## config.mk

```make
export PLATFORM = ihp-sg13g2
export DESIGN_NAME = imm_ext_stage
export DESIGN_NICKNAME = d
export VERILOG_FILES = /design/src/rtl/imm_ext_stage_pkg.sv /design/src/rtl/imm_ext_stage_ext_core.sv /design/src/rtl/imm_ext_stage.sv
export SDC_FILE = /design/constraint.sdc
export NUM_CORES = 1
export LEC_CHECK = 0
export BUFFER_PORTS_ARGS = -buffer_cell sg13g2_buf_1
export CAP_MARGIN = 20
export CORE_UTILIZATION = 59
export DETAILED_ROUTE_END_ITERATION = 16
export GPL_TIMING_DRIVEN = 0
export MAX_ROUTING_LAYER = Metal4
export PLACE_DENSITY_LB_ADDON = 0.2
export SETUP_SLACK_MARGIN = 0.15
export SYNTH_ARGS = -nofsm -noshare
export SYNTH_HDL_FRONTEND = slang
export SYNTH_SLANG_ARGS = --single-unit
```

## constraint.sdc

```tcl
create_clock -name clk -period 2.45 [get_ports clk]
set_input_delay 0.49 -clock clk [delete_from_list [all_inputs] [get_ports clk]]
set_output_delay 0.49 -clock clk [all_outputs]
set_load 0.01 [all_outputs]
```

## src/rtl/imm_ext_stage_pkg.sv

```systemverilog
// rtl/imm_ext_stage_pkg.sv - shared op codes and default widths for the immediate-extension stage
package imm_ext_stage_pkg;

    localparam int DATA_W_DEF = 32;
    localparam int IMM_W_DEF  = 16;
    localparam int JIDX_W_DEF = 26;
    localparam int OP_W_DEF   = 3;
    localparam int TAG_W_DEF  = 5;

    // Codes 0..2 keep their legacy values; 5..7 are undefined and flag an error.
    typedef enum logic [2:0] {
        EXT_ZERO    = 3'd0,
        EXT_SIGNED  = 3'd1,
        EXT_HIGHPOS = 3'd2,
        EXT_BRANCH  = 3'd3,
        EXT_JUMP    = 3'd4
    } ext_op_e;

endpackage

```

## src/rtl/imm_ext_stage_ext_core.sv

```systemverilog
// rtl/imm_ext_stage_ext_core.sv - combinational op to extended-immediate mapping
// Ports: op (extension code), imm (jump index, low IMM_W bits are the I-type immediate),
//        pc4 (PC+4, jump mode), result (extended value), err (undefined op)
module ext_core
    import imm_ext_stage_pkg::*;
#(
    parameter int DATA_W = DATA_W_DEF,
    parameter int IMM_W  = IMM_W_DEF,
    parameter int JIDX_W = JIDX_W_DEF,
    parameter int OP_W   = OP_W_DEF
) (
    input  logic [OP_W-1:0]   op,
    input  logic [JIDX_W-1:0] imm,
    input  logic [DATA_W-1:0] pc4,
    output logic [DATA_W-1:0] result,
    output logic              err
);

    // Upper PC bits kept in jump mode; written as a mask so DATA_W == JIDX_W+2 also works.
    localparam logic [DATA_W-1:0] JUMP_HI_MASK = ~((DATA_W'(1) << (JIDX_W + 2)) - DATA_W'(1));

    logic [IMM_W-1:0]  imm16;
    logic [DATA_W-1:0] sext;
    logic [DATA_W-1:0] idx_wide;

    assign imm16    = imm[IMM_W-1:0];
    assign sext     = {{(DATA_W-IMM_W){imm16[IMM_W-1]}}, imm16};
    assign idx_wide = {{(DATA_W-JIDX_W){1'b0}}, imm};

    always_comb begin
        result = '0;
        err    = 1'b0;
        case (op)
            EXT_ZERO:    result = {{(DATA_W-IMM_W){1'b0}}, imm16};
            EXT_SIGNED:  result = sext;
            EXT_HIGHPOS: result = {imm16, {(DATA_W-IMM_W){1'b0}}};
            EXT_BRANCH:  result = sext << 2;
            EXT_JUMP:    result = (pc4 & JUMP_HI_MASK) | (idx_wide << 2);
            default:     err    = 1'b1;
        endcase
    end

endmodule

```

## src/rtl/imm_ext_stage.sv

```systemverilog
// rtl/imm_ext_stage.sv - registered immediate extension with 2-entry skid buffer and flush
// Ports: clk, rstn (async active-low), flush; in_valid/in_ready/in_op/in_imm/in_pc4/in_tag (decode side);
//        out_valid/out_ready/out_imm/out_tag/out_err (execute side, zeroed when out_valid=0)
module imm_ext_stage
    import imm_ext_stage_pkg::*;
#(
    parameter int DATA_W = DATA_W_DEF,
    parameter int IMM_W  = IMM_W_DEF,
    parameter int JIDX_W = JIDX_W_DEF,
    parameter int OP_W   = OP_W_DEF,
    parameter int TAG_W  = TAG_W_DEF
) (
    input  logic              clk,
    input  logic              rstn,
    input  logic              flush,
    input  logic              in_valid,
    output logic              in_ready,
    input  logic [OP_W-1:0]   in_op,
    input  logic [JIDX_W-1:0] in_imm,
    input  logic [DATA_W-1:0] in_pc4,
    input  logic [TAG_W-1:0]  in_tag,
    output logic              out_valid,
    input  logic              out_ready,
    output logic [DATA_W-1:0] out_imm,
    output logic [TAG_W-1:0]  out_tag,
    output logic              out_err
);

    logic [1:0]        count;
    logic [DATA_W-1:0] head_imm, tail_imm;
    logic [TAG_W-1:0]  head_tag, tail_tag;
    logic              head_err, tail_err;

    logic [DATA_W-1:0] ext_imm;
    logic              ext_err;
    logic              push, pop;

    ext_core #(
        .DATA_W (DATA_W),
        .IMM_W  (IMM_W),
        .JIDX_W (JIDX_W),
        .OP_W   (OP_W)
    ) u_ext_core (
        .op     (in_op),
        .imm    (in_imm),
        .pc4    (in_pc4),
        .result (ext_imm),
        .err    (ext_err)
    );

    // Both flags come from the registered count only, so in_ready never depends on out_ready.
    assign in_ready  = (count != 2'd2);
    assign out_valid = (count != 2'd0);

    assign push = in_valid & in_ready & ~flush;
    assign pop  = out_valid & out_ready;

    always_ff @(posedge clk or negedge rstn) begin
        if (!rstn) begin
            count    <= 2'd0;
            head_imm <= '0;
            head_tag <= '0;
            head_err <= 1'b0;
            tail_imm <= '0;
            tail_tag <= '0;
            tail_err <= 1'b0;
        end else if (flush) begin
            count <= 2'd0;
        end else begin
            case ({push, pop})
                2'b10: begin
                    if (count == 2'd0) begin
                        head_imm <= ext_imm;
                        head_tag <= in_tag;
                        head_err <= ext_err;
                    end else begin
                        tail_imm <= ext_imm;
                        tail_tag <= in_tag;
                        tail_err <= ext_err;
                    end
                    count <= count + 2'd1;
                end
                2'b01: begin
                    head_imm <= tail_imm;
                    head_tag <= tail_tag;
                    head_err <= tail_err;
                    count    <= count - 2'd1;
                end
                // Push and pop together only happens at count=1: the new entry replaces the head.
                2'b11: begin
                    head_imm <= ext_imm;
                    head_tag <= in_tag;
                    head_err <= ext_err;
                end
                default: ;
            endcase
        end
    end

    assign out_imm = out_valid ? head_imm : '0;
    assign out_tag = out_valid ? head_tag : '0;
    assign out_err = out_valid & head_err;

endmodule

```

==> flow_summary.ini, run 1 <==
[placed_design]
numPortBuffers = 78
dp_hpwl_um = 13410
routabilityCongestion = 0.6666
placed_area_um2 = 8442

[setup_path]
r2r-start = count[0]$_DFFE_PN0P_
r2r_setup_slack_ns = 0.83
cp-start-kind = flop
path_class = reg2out
ff2ff_path_depth = 10
worst_r2r_endpoint = head_imm[24]$_DFFE_PN0P_
cp.required_ns = 1.96
endpoint_kind = output pin
cp_max_fo = 8
cp.arrival_ns = 1.64

[cts]
clock_path_buffers = 2
cts_tree = done
root_buffer = buf_4
insertion_delay_ns = 0.33
cts-resized-gates = 0
postCtsHoldBufs = 0
post-cts-setup-buffer-count = 0
path_clk_slew_ns = 0.03
numCtsBuffers = 17
htreeDepth = 4
cts.sinks = 78

[finish]
finalNetCount = 658
antenna_cells = 0
area_growth_syn_to_layout_pct = 17.84
multi_input_area_um2 = 3201
regArea_um2 = 3821
layout-drive-gt1-share = 0.07666
design_area_um2 = 8845
fin_util = 0.7184
fill_cells = 567

[timing]
rsz0062_at_grt = no
fmax_ghz = 0.4686
slew_viol_final = 0
slew_headroom = 0.8509
fin_worst_skew_ns = 0.003286
setup_viol = 0
worstMarginPinSlew_ns = 0.3738
final_hold_viol_count = 0
drv_fanout = 1
hold_ws_ns = 0.2894
fin_crit_sh = 0.8711
layout_min_cycle_time_ns = 2.134

[min_path]
worstHoldStart = tail_imm[6]$_DFFE_PN0P_
holdPathEnd = tail_imm[6]$_DFFE_PN0P_
hold_depth = 2
holdCritPathClass = reg2reg

[grt]
antenna_found_initial = 0
overflow = 0
grt_pass1_vias = 3864
grt_util_all_layers = 0.1507
grt_pass1_wl_um = 26400
grt_max_degree = 17

[logic_synthesis]
avgSynthCellArea_um2 = 17.10
synth_seq_cells = 78
seq_area_frac_synth = 0.5091
synth_largest_area_cell = dfrbpq_1
synth.top_cell.area_share = 0.5091
syn_area_um2 = 7506
synth_area_leaders = dfrbpq_1 51%, a221oi_1 11%, nor2_1 6.2%
synth-main-ff-cell = dfrbpq_1
synth_cell_types = 25
synth.yosys.warnings = 1
synth_nets = 510
yosysMostFrequentCell = dfrbpq_1
synth_common_cells = 78 x dfrbpq_1, 64 x nor2_1, 56 x a221oi_1
netlist_instances = 439

[power_and_ir_drop]
worst_ir_drop_vdd_v = 0.006101
power_mw = 3.495
p_per_area_nw_per_um2 = 395.2
p_leak_nw = 272.6

[detailed_routing]
dr.pass1.iters = 4
routed_wl_um = 17040
num_vias = 3856
wl_metal2_um = 8820
route.detailed.drc = 0
antenna_left = 0
wire_per_inst_um = 29.03
wl_metal3_um = 7311
via_per_inst = 6.569
metal4_length_um = 910
drt_iter0_markers = 364

[floorplanning]
initial_core_util = 0.6096
core_um2 = 12310
die_h_um = 147.8
die_w_um = 147.8
die-area_um2 = 21840
ios = 111
nWellTaps = 0
row_count = 29

[status]
status = complete, but fails checks
failed_checks = max-fanout violations

[job]
drv_cap = 0
## cell families (layout without fill, tap and decap cells)
logic type      after synthesis  count (layout)  share of synthesized area
simple gates                190             190                     0.2093
compound gates              101             101                     0.1639
flops                        78              78                     0.5091
buf+inv                      48             196                    0.06454
mux                          22              22                    0.05318
## how the worst max path moves through the flow
stage | from | end | depth (start not counted)
after floorplan | out_ready | head_imm[22]$_DFFE_PN0P_ | 8
after global placement | rstn | head_tag[1]$_DFFE_PN0P_ | 1
after detailed placement | in_op[0] | head_imm[27]$_DFFE_PN0P_ | 10
after CTS | count[0]$_DFFE_PN0P_ | out_imm[25] | 8
after global routing | count[0]$_DFFE_PN0P_ | out_imm[25] | 8
final | count[0]$_DFFE_PN0P_ | out_imm[25] | 8
## cell type report
type | instances | share of cell area
sequential | 78 | 0.4320
multi-input combinational | 313 | 0.3618
timing repair buffer | 129 | 0.1058
buffer | 42 | 0.05108
clock buffer | 17 | 0.04431
inverter | 6 | 0.003692
clock inverter | 2 | 0.001231
## worst max-delay path, cell delays in order, from the launching register on
cell and delay [ns]:
dfrbpq_1 0.23, or2_1 0.10, buf_4 0.09, buf_1 0.09, buf_1 0.18, buf_1 0.17, buf_1 0.20, and2_1 0.14
buf_1 0.10
## through the flow
step / setup TNS [ns] / std cells / worst slack, ns
after CTS: 0 / 587 / 0.2755
after floorplan: 0 / 439 / 1.105
after global placement: -6.334 / 517 / -0.1034
final: 0 / 587 / 0.3158
after global routing: 0 / 587 / 0.1592
after detailed placement: 0 / 568 / 0.4467
## registers in the layout (all words and copies together), names as in the netlist
| name | flops |
|---|---|
| tail_err | 1 |
| tail_tag | 5 |
| head_err | 1 |
| tail_imm | 32 |
| head_imm | 32 |
| head_tag | 5 |
| count | 2 |
## report_power, final
part,internal [mW],switching (mW)
clock,0.494,0.329
sequential,2.08,0.0887
combinational,0.228,0.275
## metal layers
metal   track usage  vias to the layer above  share of wire
Metal3       0.1662                      170           0.43
Metal4     0.002748                        0          0.053
Metal2       0.2784                     1781           0.52
Metal5            -                        -              0
Metal1            -                     1905              -
## layout by cell type, fill, tap and decap left out, drive strengths merged
cell type  count
nand2b         5
nor3           4
dfrbpq        78
a221oi        56
a22oi          1
a21o           2
nand3          3
a21oi          7
mux2          22
nand2         37
nor2b         26
or2            2
and3           5
inv            8
nor2          65
and2          41
buf          188
nand3b         2
o21ai         35
Power figures use the tool's default switching activity.
==> run 2, diff against run 1 <==
- PLACE_DENSITY: unset -> 0.92
- PLACE_DENSITY_LB_ADDON: 0.2 -> unset
==> run 2 against run 1 <==
Effect of this change: the flow still finishes with violations (max-fanout violations); sequential share of layout area is essentially flat; final cell count shrank 0.17%; die area is the same; wire length grew 1.2%; clock skew grew 0.0017 ns; critical endpoint is now out_imm[22]; largest cell class unchanged; largest power group unchanged.
==> flow_summary.ini, run 2 (same netlist as run 1, synthesis figures left out) <==
[cts]
cts_tree = done
post-cts-setup-buffer-count = 0
path_clk_slew_ns = 0.03
cts-resized-gates = 0
postCtsHoldBufs = 0
root_buffer = buf_4
insertion_delay_ns = 0.33
clock_path_buffers = 2
htreeDepth = 4
cts.sinks = 78
numCtsBuffers = 17

[floorplanning]
die_h_um = 147.8
die-area_um2 = 21840
core_um2 = 12310
initial_core_util = 0.6096
nWellTaps = 0
die_w_um = 147.8
row_count = 29
ios = 111

[grt]
grt_pass1_wl_um = 27120
grt_max_degree = 17
grt_pass1_vias = 3957
overflow = 0
grt_util_all_layers = 0.1542
antenna_found_initial = 0

[timing]
slew_viol_final = 0
slew_headroom = 0.8563
fmax_ghz = 0.4798
layout_min_cycle_time_ns = 2.084
worstMarginPinSlew_ns = 0.3603
fin_worst_skew_ns = 0.004994
final_hold_viol_count = 0
fin_crit_sh = 0.8508
rsz0062_at_grt = no
setup_viol = 0
drv_fanout = 1

[setup_path]
cp.arrival_ns = 1.59
cp-start-kind = flop
max_stage_delay_ns = 0.23
cp.required_ns = 1.96
crit_top_cell = buf_1
crit_path_top_delay_cell = dfrbpq_1
cp_cell_sequence = or2_1, buf_4, buf_1, buf_1, buf_1, buf_1, and2_1, buf_1
path_class = reg2out
crit_buf_inv = 6
endpoint_kind = output pin
critical_path.top_delay_family = buffers and inverters
cp_max_fo = 8

[detailed_routing]
wire_per_inst_um = 29.43
via_per_inst = 6.705
routed_wl_um = 17240
antenna_left = 0
wl_metal3_um = 7198
num_vias = 3929
wl_metal2_um = 8897
drt_iter0_markers = 337
route.detailed.drc = 0
topRoutingLayerUsed = Metal4
dr.pass1.iters = 4
metal4_length_um = 1148

[finish]
final_common_cell = buf_1
antenna_cells = 0
finalNetCount = 657
layout-drive-gt1-share = 0.07679
most-common-layout-cells = 145 x buf_1, 78 x dfrbpq_1, 64 x nor2_1
area_growth_syn_to_layout_pct = 17.74
fin_util = 0.7178
reg_top3 = head_imm x32, tail_imm x32

[power_and_ir_drop]
p_leak_nw = 276.4
power_mw = 3.495
worst_ir_drop_vdd_v = 0.005647
p_per_area_nw_per_um2 = 395.5

[status]
failed_checks = max-fanout violations
status = complete, but fails checks

[job]
drv_cap = 0

[placed_design]
routabilityCongestion = 0.6520
numPortBuffers = 78
dp_hpwl_um = 13860

[min_path]
holdCritPathClass = reg2reg
run 2: changes by cell type in the layout (fill, tap and decap cells not counted), sizes merged:
cell	delta
buf	-1
run 2: worst reg2reg max path, delay by kind of cell (launching register included):
| kind | cells | stage delay (ns) |
|---|---|---|
| buffers and inverters | 6 | 0.86 |
| multiplexers | 1 | 0.13 |
| AND/OR/NAND/NOR | 2 | 0.24 |
| flip-flops | 1 | 0.21 |
| AO/OA/AOI/OAI | 1 | 0.13 |
run 2: where the power goes:
part / switching (mW) / total [mW] / internal [mW]
Clock: 0.322 / 0.816 / 0.494
Sequential: 0.0920 / 2.17 / 2.08
Combinational: 0.280 / 0.508 / 0.228
run 2: area by class of cell:
cell class / instances / area [µm²]
Inverter: 6 / 32.66
Clock inverter: 2 / 10.89
Buffer: 42 / 451.8
Multi-Input combinational cell: 313 / 3201
Sequential cell: 78 / 3821
Clock buffer: 17 / 391.9
Timing Repair Buffer: 128 / 929.0
Fill cell: 558 / 3475
run 2: path summary, 6_finish.rpt:
check | start | to | slack, ns | depth (start not counted)
worst max-delay path | count[0]$_DFFE_PN0P_ | out_imm[22] | 0.37 | 8
worst min-delay path | tail_imm[9]$_DFFE_PN0P_ | tail_imm[9]$_DFFE_PN0P_ | 0.29 | 2
worst max register to register | count[0]$_DFFE_PN0P_ | head_imm[21]$_DFFE_PN0P_ | 0.72 | 10
worst min register to register | tail_imm[9]$_DFFE_PN0P_ | tail_imm[9]$_DFFE_PN0P_ | 0.29 | 2
max in group asynchronous | rstn | head_imm[7]$_DFFE_PN0P_ | 1.38 | 4
min in group asynchronous | rstn | head_imm[8]$_DFFE_PN0P_ | 0.52 | 2
run 2: stage by stage:
stage	worst slack, ns	cell area [µm²]	setup TNS, ns	cells	hold slack [ns]
global route	0.1860	8838	0	586	0.3005
detailed placement	0.3697	8435	0	567	0.2768
finish	0.3656	8838	0	586	0.2886
CTS	0.3263	8838	0	586	0.2859
floorplan	1.105	7506	0	439	0.2624
global placement	-0.06210	8072	-3.655	517	0.2716
run 2: metal layers:
| metal | vias to the layer above | GRT usage |
|---|---|---|
| Metal1 | 1909 | - |
| Metal2 | 1821 | 0.2875 |
| Metal3 | 199 | 0.1641 |
| Metal4 | 0 | 0.008034 |
| Metal5 | - | - |
==> run 3, diff against run 2 <==
- CORE_ASPECT_RATIO: unset -> 1.75
==> run 3 against run 2 <==
Effect of this change: critical path type unchanged; final cell count grew 0.17%; combinational power is essentially flat; power grew 16%; highest routed layer unchanged; cell area grew 4.1%; via count grew 1.9%; utilization grew 1.7 points; setup slack gained 0.032 ns; sequential share of layout area shrank 1.7 points; the run still ends with max-fanout violations unresolved; global-route usage is essentially flat; critical path depth is the same.
==> flow_summary.ini, run 3 (same netlist as run 1, synthesis figures left out) <==
[detailed_routing]
dr.pass1.iters = 5
antenna_left = 0
wl_metal3_um = 6417
num_vias = 4005
route.detailed.drc = 0
via_per_inst = 6.823
drt_iter0_markers = 398
wl_metal2_um = 9154
wire_per_inst_um = 29.61
metal4_length_um = 1807
routed_wl_um = 17380

[floorplanning]
die_w_um = 120.3
core_um2 = 12520
initial_core_util = 0.5993
die_h_um = 184.2
ios = 111
nWellTaps = 0
row_count = 39
die-area_um2 = 22150

[cts]
post-cts-setup-buffer-count = 0
cts-resized-gates = 0
insertion_delay_ns = 0.30
numCtsBuffers = 17
postCtsHoldBufs = 0
clock_path_buffers = 2
cts_tree = done
htreeDepth = 4
cts.sinks = 78
root_buffer = buf_8
path_clk_slew_ns = 0.03

[placed_design]
routabilityCongestion = 0.6623
dp_hpwl_um = 14010
placed_area_um2 = 8442
numPortBuffers = 78
place_ws_ns = 0.4253

[timing]
rsz0062_at_grt = no
worstMarginPinSlew_ns = 0.4225
layout_min_cycle_time_ns = 2.053
fmax_ghz = 0.4871
fin_worst_skew_ns = 0.01041
drv_fanout = 1
setup_viol = 0
slew_headroom = 0.8315
setup_ws_ns = 0.3972
final_hold_viol_count = 0
setup_tns_ns = 0
slew_viol_final = 0
fin_crit_sh = 0.8379
hold_ws_ns = 0.2826

[grt]
grt_pass1_vias = 3944
grt_pass1_wl_um = 27120
grt_util_all_layers = 0.1541
grt_max_degree = 17
overflow = 0
antenna_found_initial = 0

[status]
failed_checks = max-fanout violations
status = complete, but fails checks

[power_and_ir_drop]
p_leak_nw = 279.3
p_per_area_nw_per_um2 = 441.1
worst_ir_drop_vdd_v = 0.007729

[finish]
finalNetCount = 658
fin_util = 0.7348
reg_top3 = head_imm x32, tail_imm x32
area_growth_syn_to_layout_pct = 22.60
fill_cells = 534
antenna_cells = 0
most-common-layout-cells = 146 x buf_1, 78 x dfrbpq_1, 64 x nor2_1
final_common_cell = buf_1
layout-drive-gt1-share = 0.07666
design_area_um2 = 9203

[setup_path]
endpoint_kind = output pin
cp-start-kind = flop
cp.required_ns = 1.96
cp.arrival_ns = 1.56
cp_max_fo = 8
path_class = reg2out

[job]
drv_cap = 0

[min_path]
holdCritPathClass = reg2reg
==> run 3: area by class of cell <==
type | count | area (µm²) | area share
buffer | 42 | 451.8 | 0.04909
clock inverter | 2 | 10.89 | 0.001183
multi-input combinational | 313 | 3201 | 0.3478
timing repair buffer | 129 | 936.2 | 0.1017
sequential | 78 | 3821 | 0.4152
inverter | 6 | 32.66 | 0.003549
clock buffer | 17 | 749.3 | 0.08143
==> run 3: final timing paths <==
path	from	end	slack, ns	cells after the start
worst max-delay path	count[0]$_DFFE_PN0P_	out_imm[17]	0.40	8
worst min-delay path	tail_imm[24]$_DFFE_PN0P_	tail_imm[24]$_DFFE_PN0P_	0.28	2
worst max register to register	count[0]$_DFFE_PN0P_	head_imm[29]$_DFFE_PN0P_	0.80	10
worst min register to register	tail_imm[24]$_DFFE_PN0P_	tail_imm[24]$_DFFE_PN0P_	0.28	2
max in group asynchronous	rstn	tail_imm[3]$_DFFE_PN0P_	1.22	5
min in group asynchronous	rstn	tail_imm[18]$_DFFE_PN0P_	0.52	2
==> run 3: layer usage <==
metal	vias to the layer above	track usage	part of all wire
Metal3	253	0.1453	0.37
Metal5	-	-	0
Metal1	1921	-	-
Metal2	1831	0.3078	0.53
Metal4	0	0.01169	0.10
==> run 3: metrics by stage <==
step / instances / power [mW]
floorplan: 439 / 2.473
global placement: 517 / 2.634
detailed placement: 568 / 2.683
CTS: 587 / 4.076
global route: 587 / 4.197
finish: 587 / 4.059
==> run 3: worst max-delay path: stages (launching register included) <==
cell and delay, ns:
dfrbpq_1 0.22, or2_1 0.11, buf_4 0.10, buf_1 0.09, buf_1 0.19, buf_1 0.14
buf_1 0.18, and2_1 0.14, buf_1 0.10
==> run 3: report_power, final <==
part	switching [mW]	internal [mW]	total [mW]
clock	0.403	0.978	1.38
sequential	0.0897	2.08	2.17
combinational	0.278	0.228	0.506
total	0.771	3.29	4.06
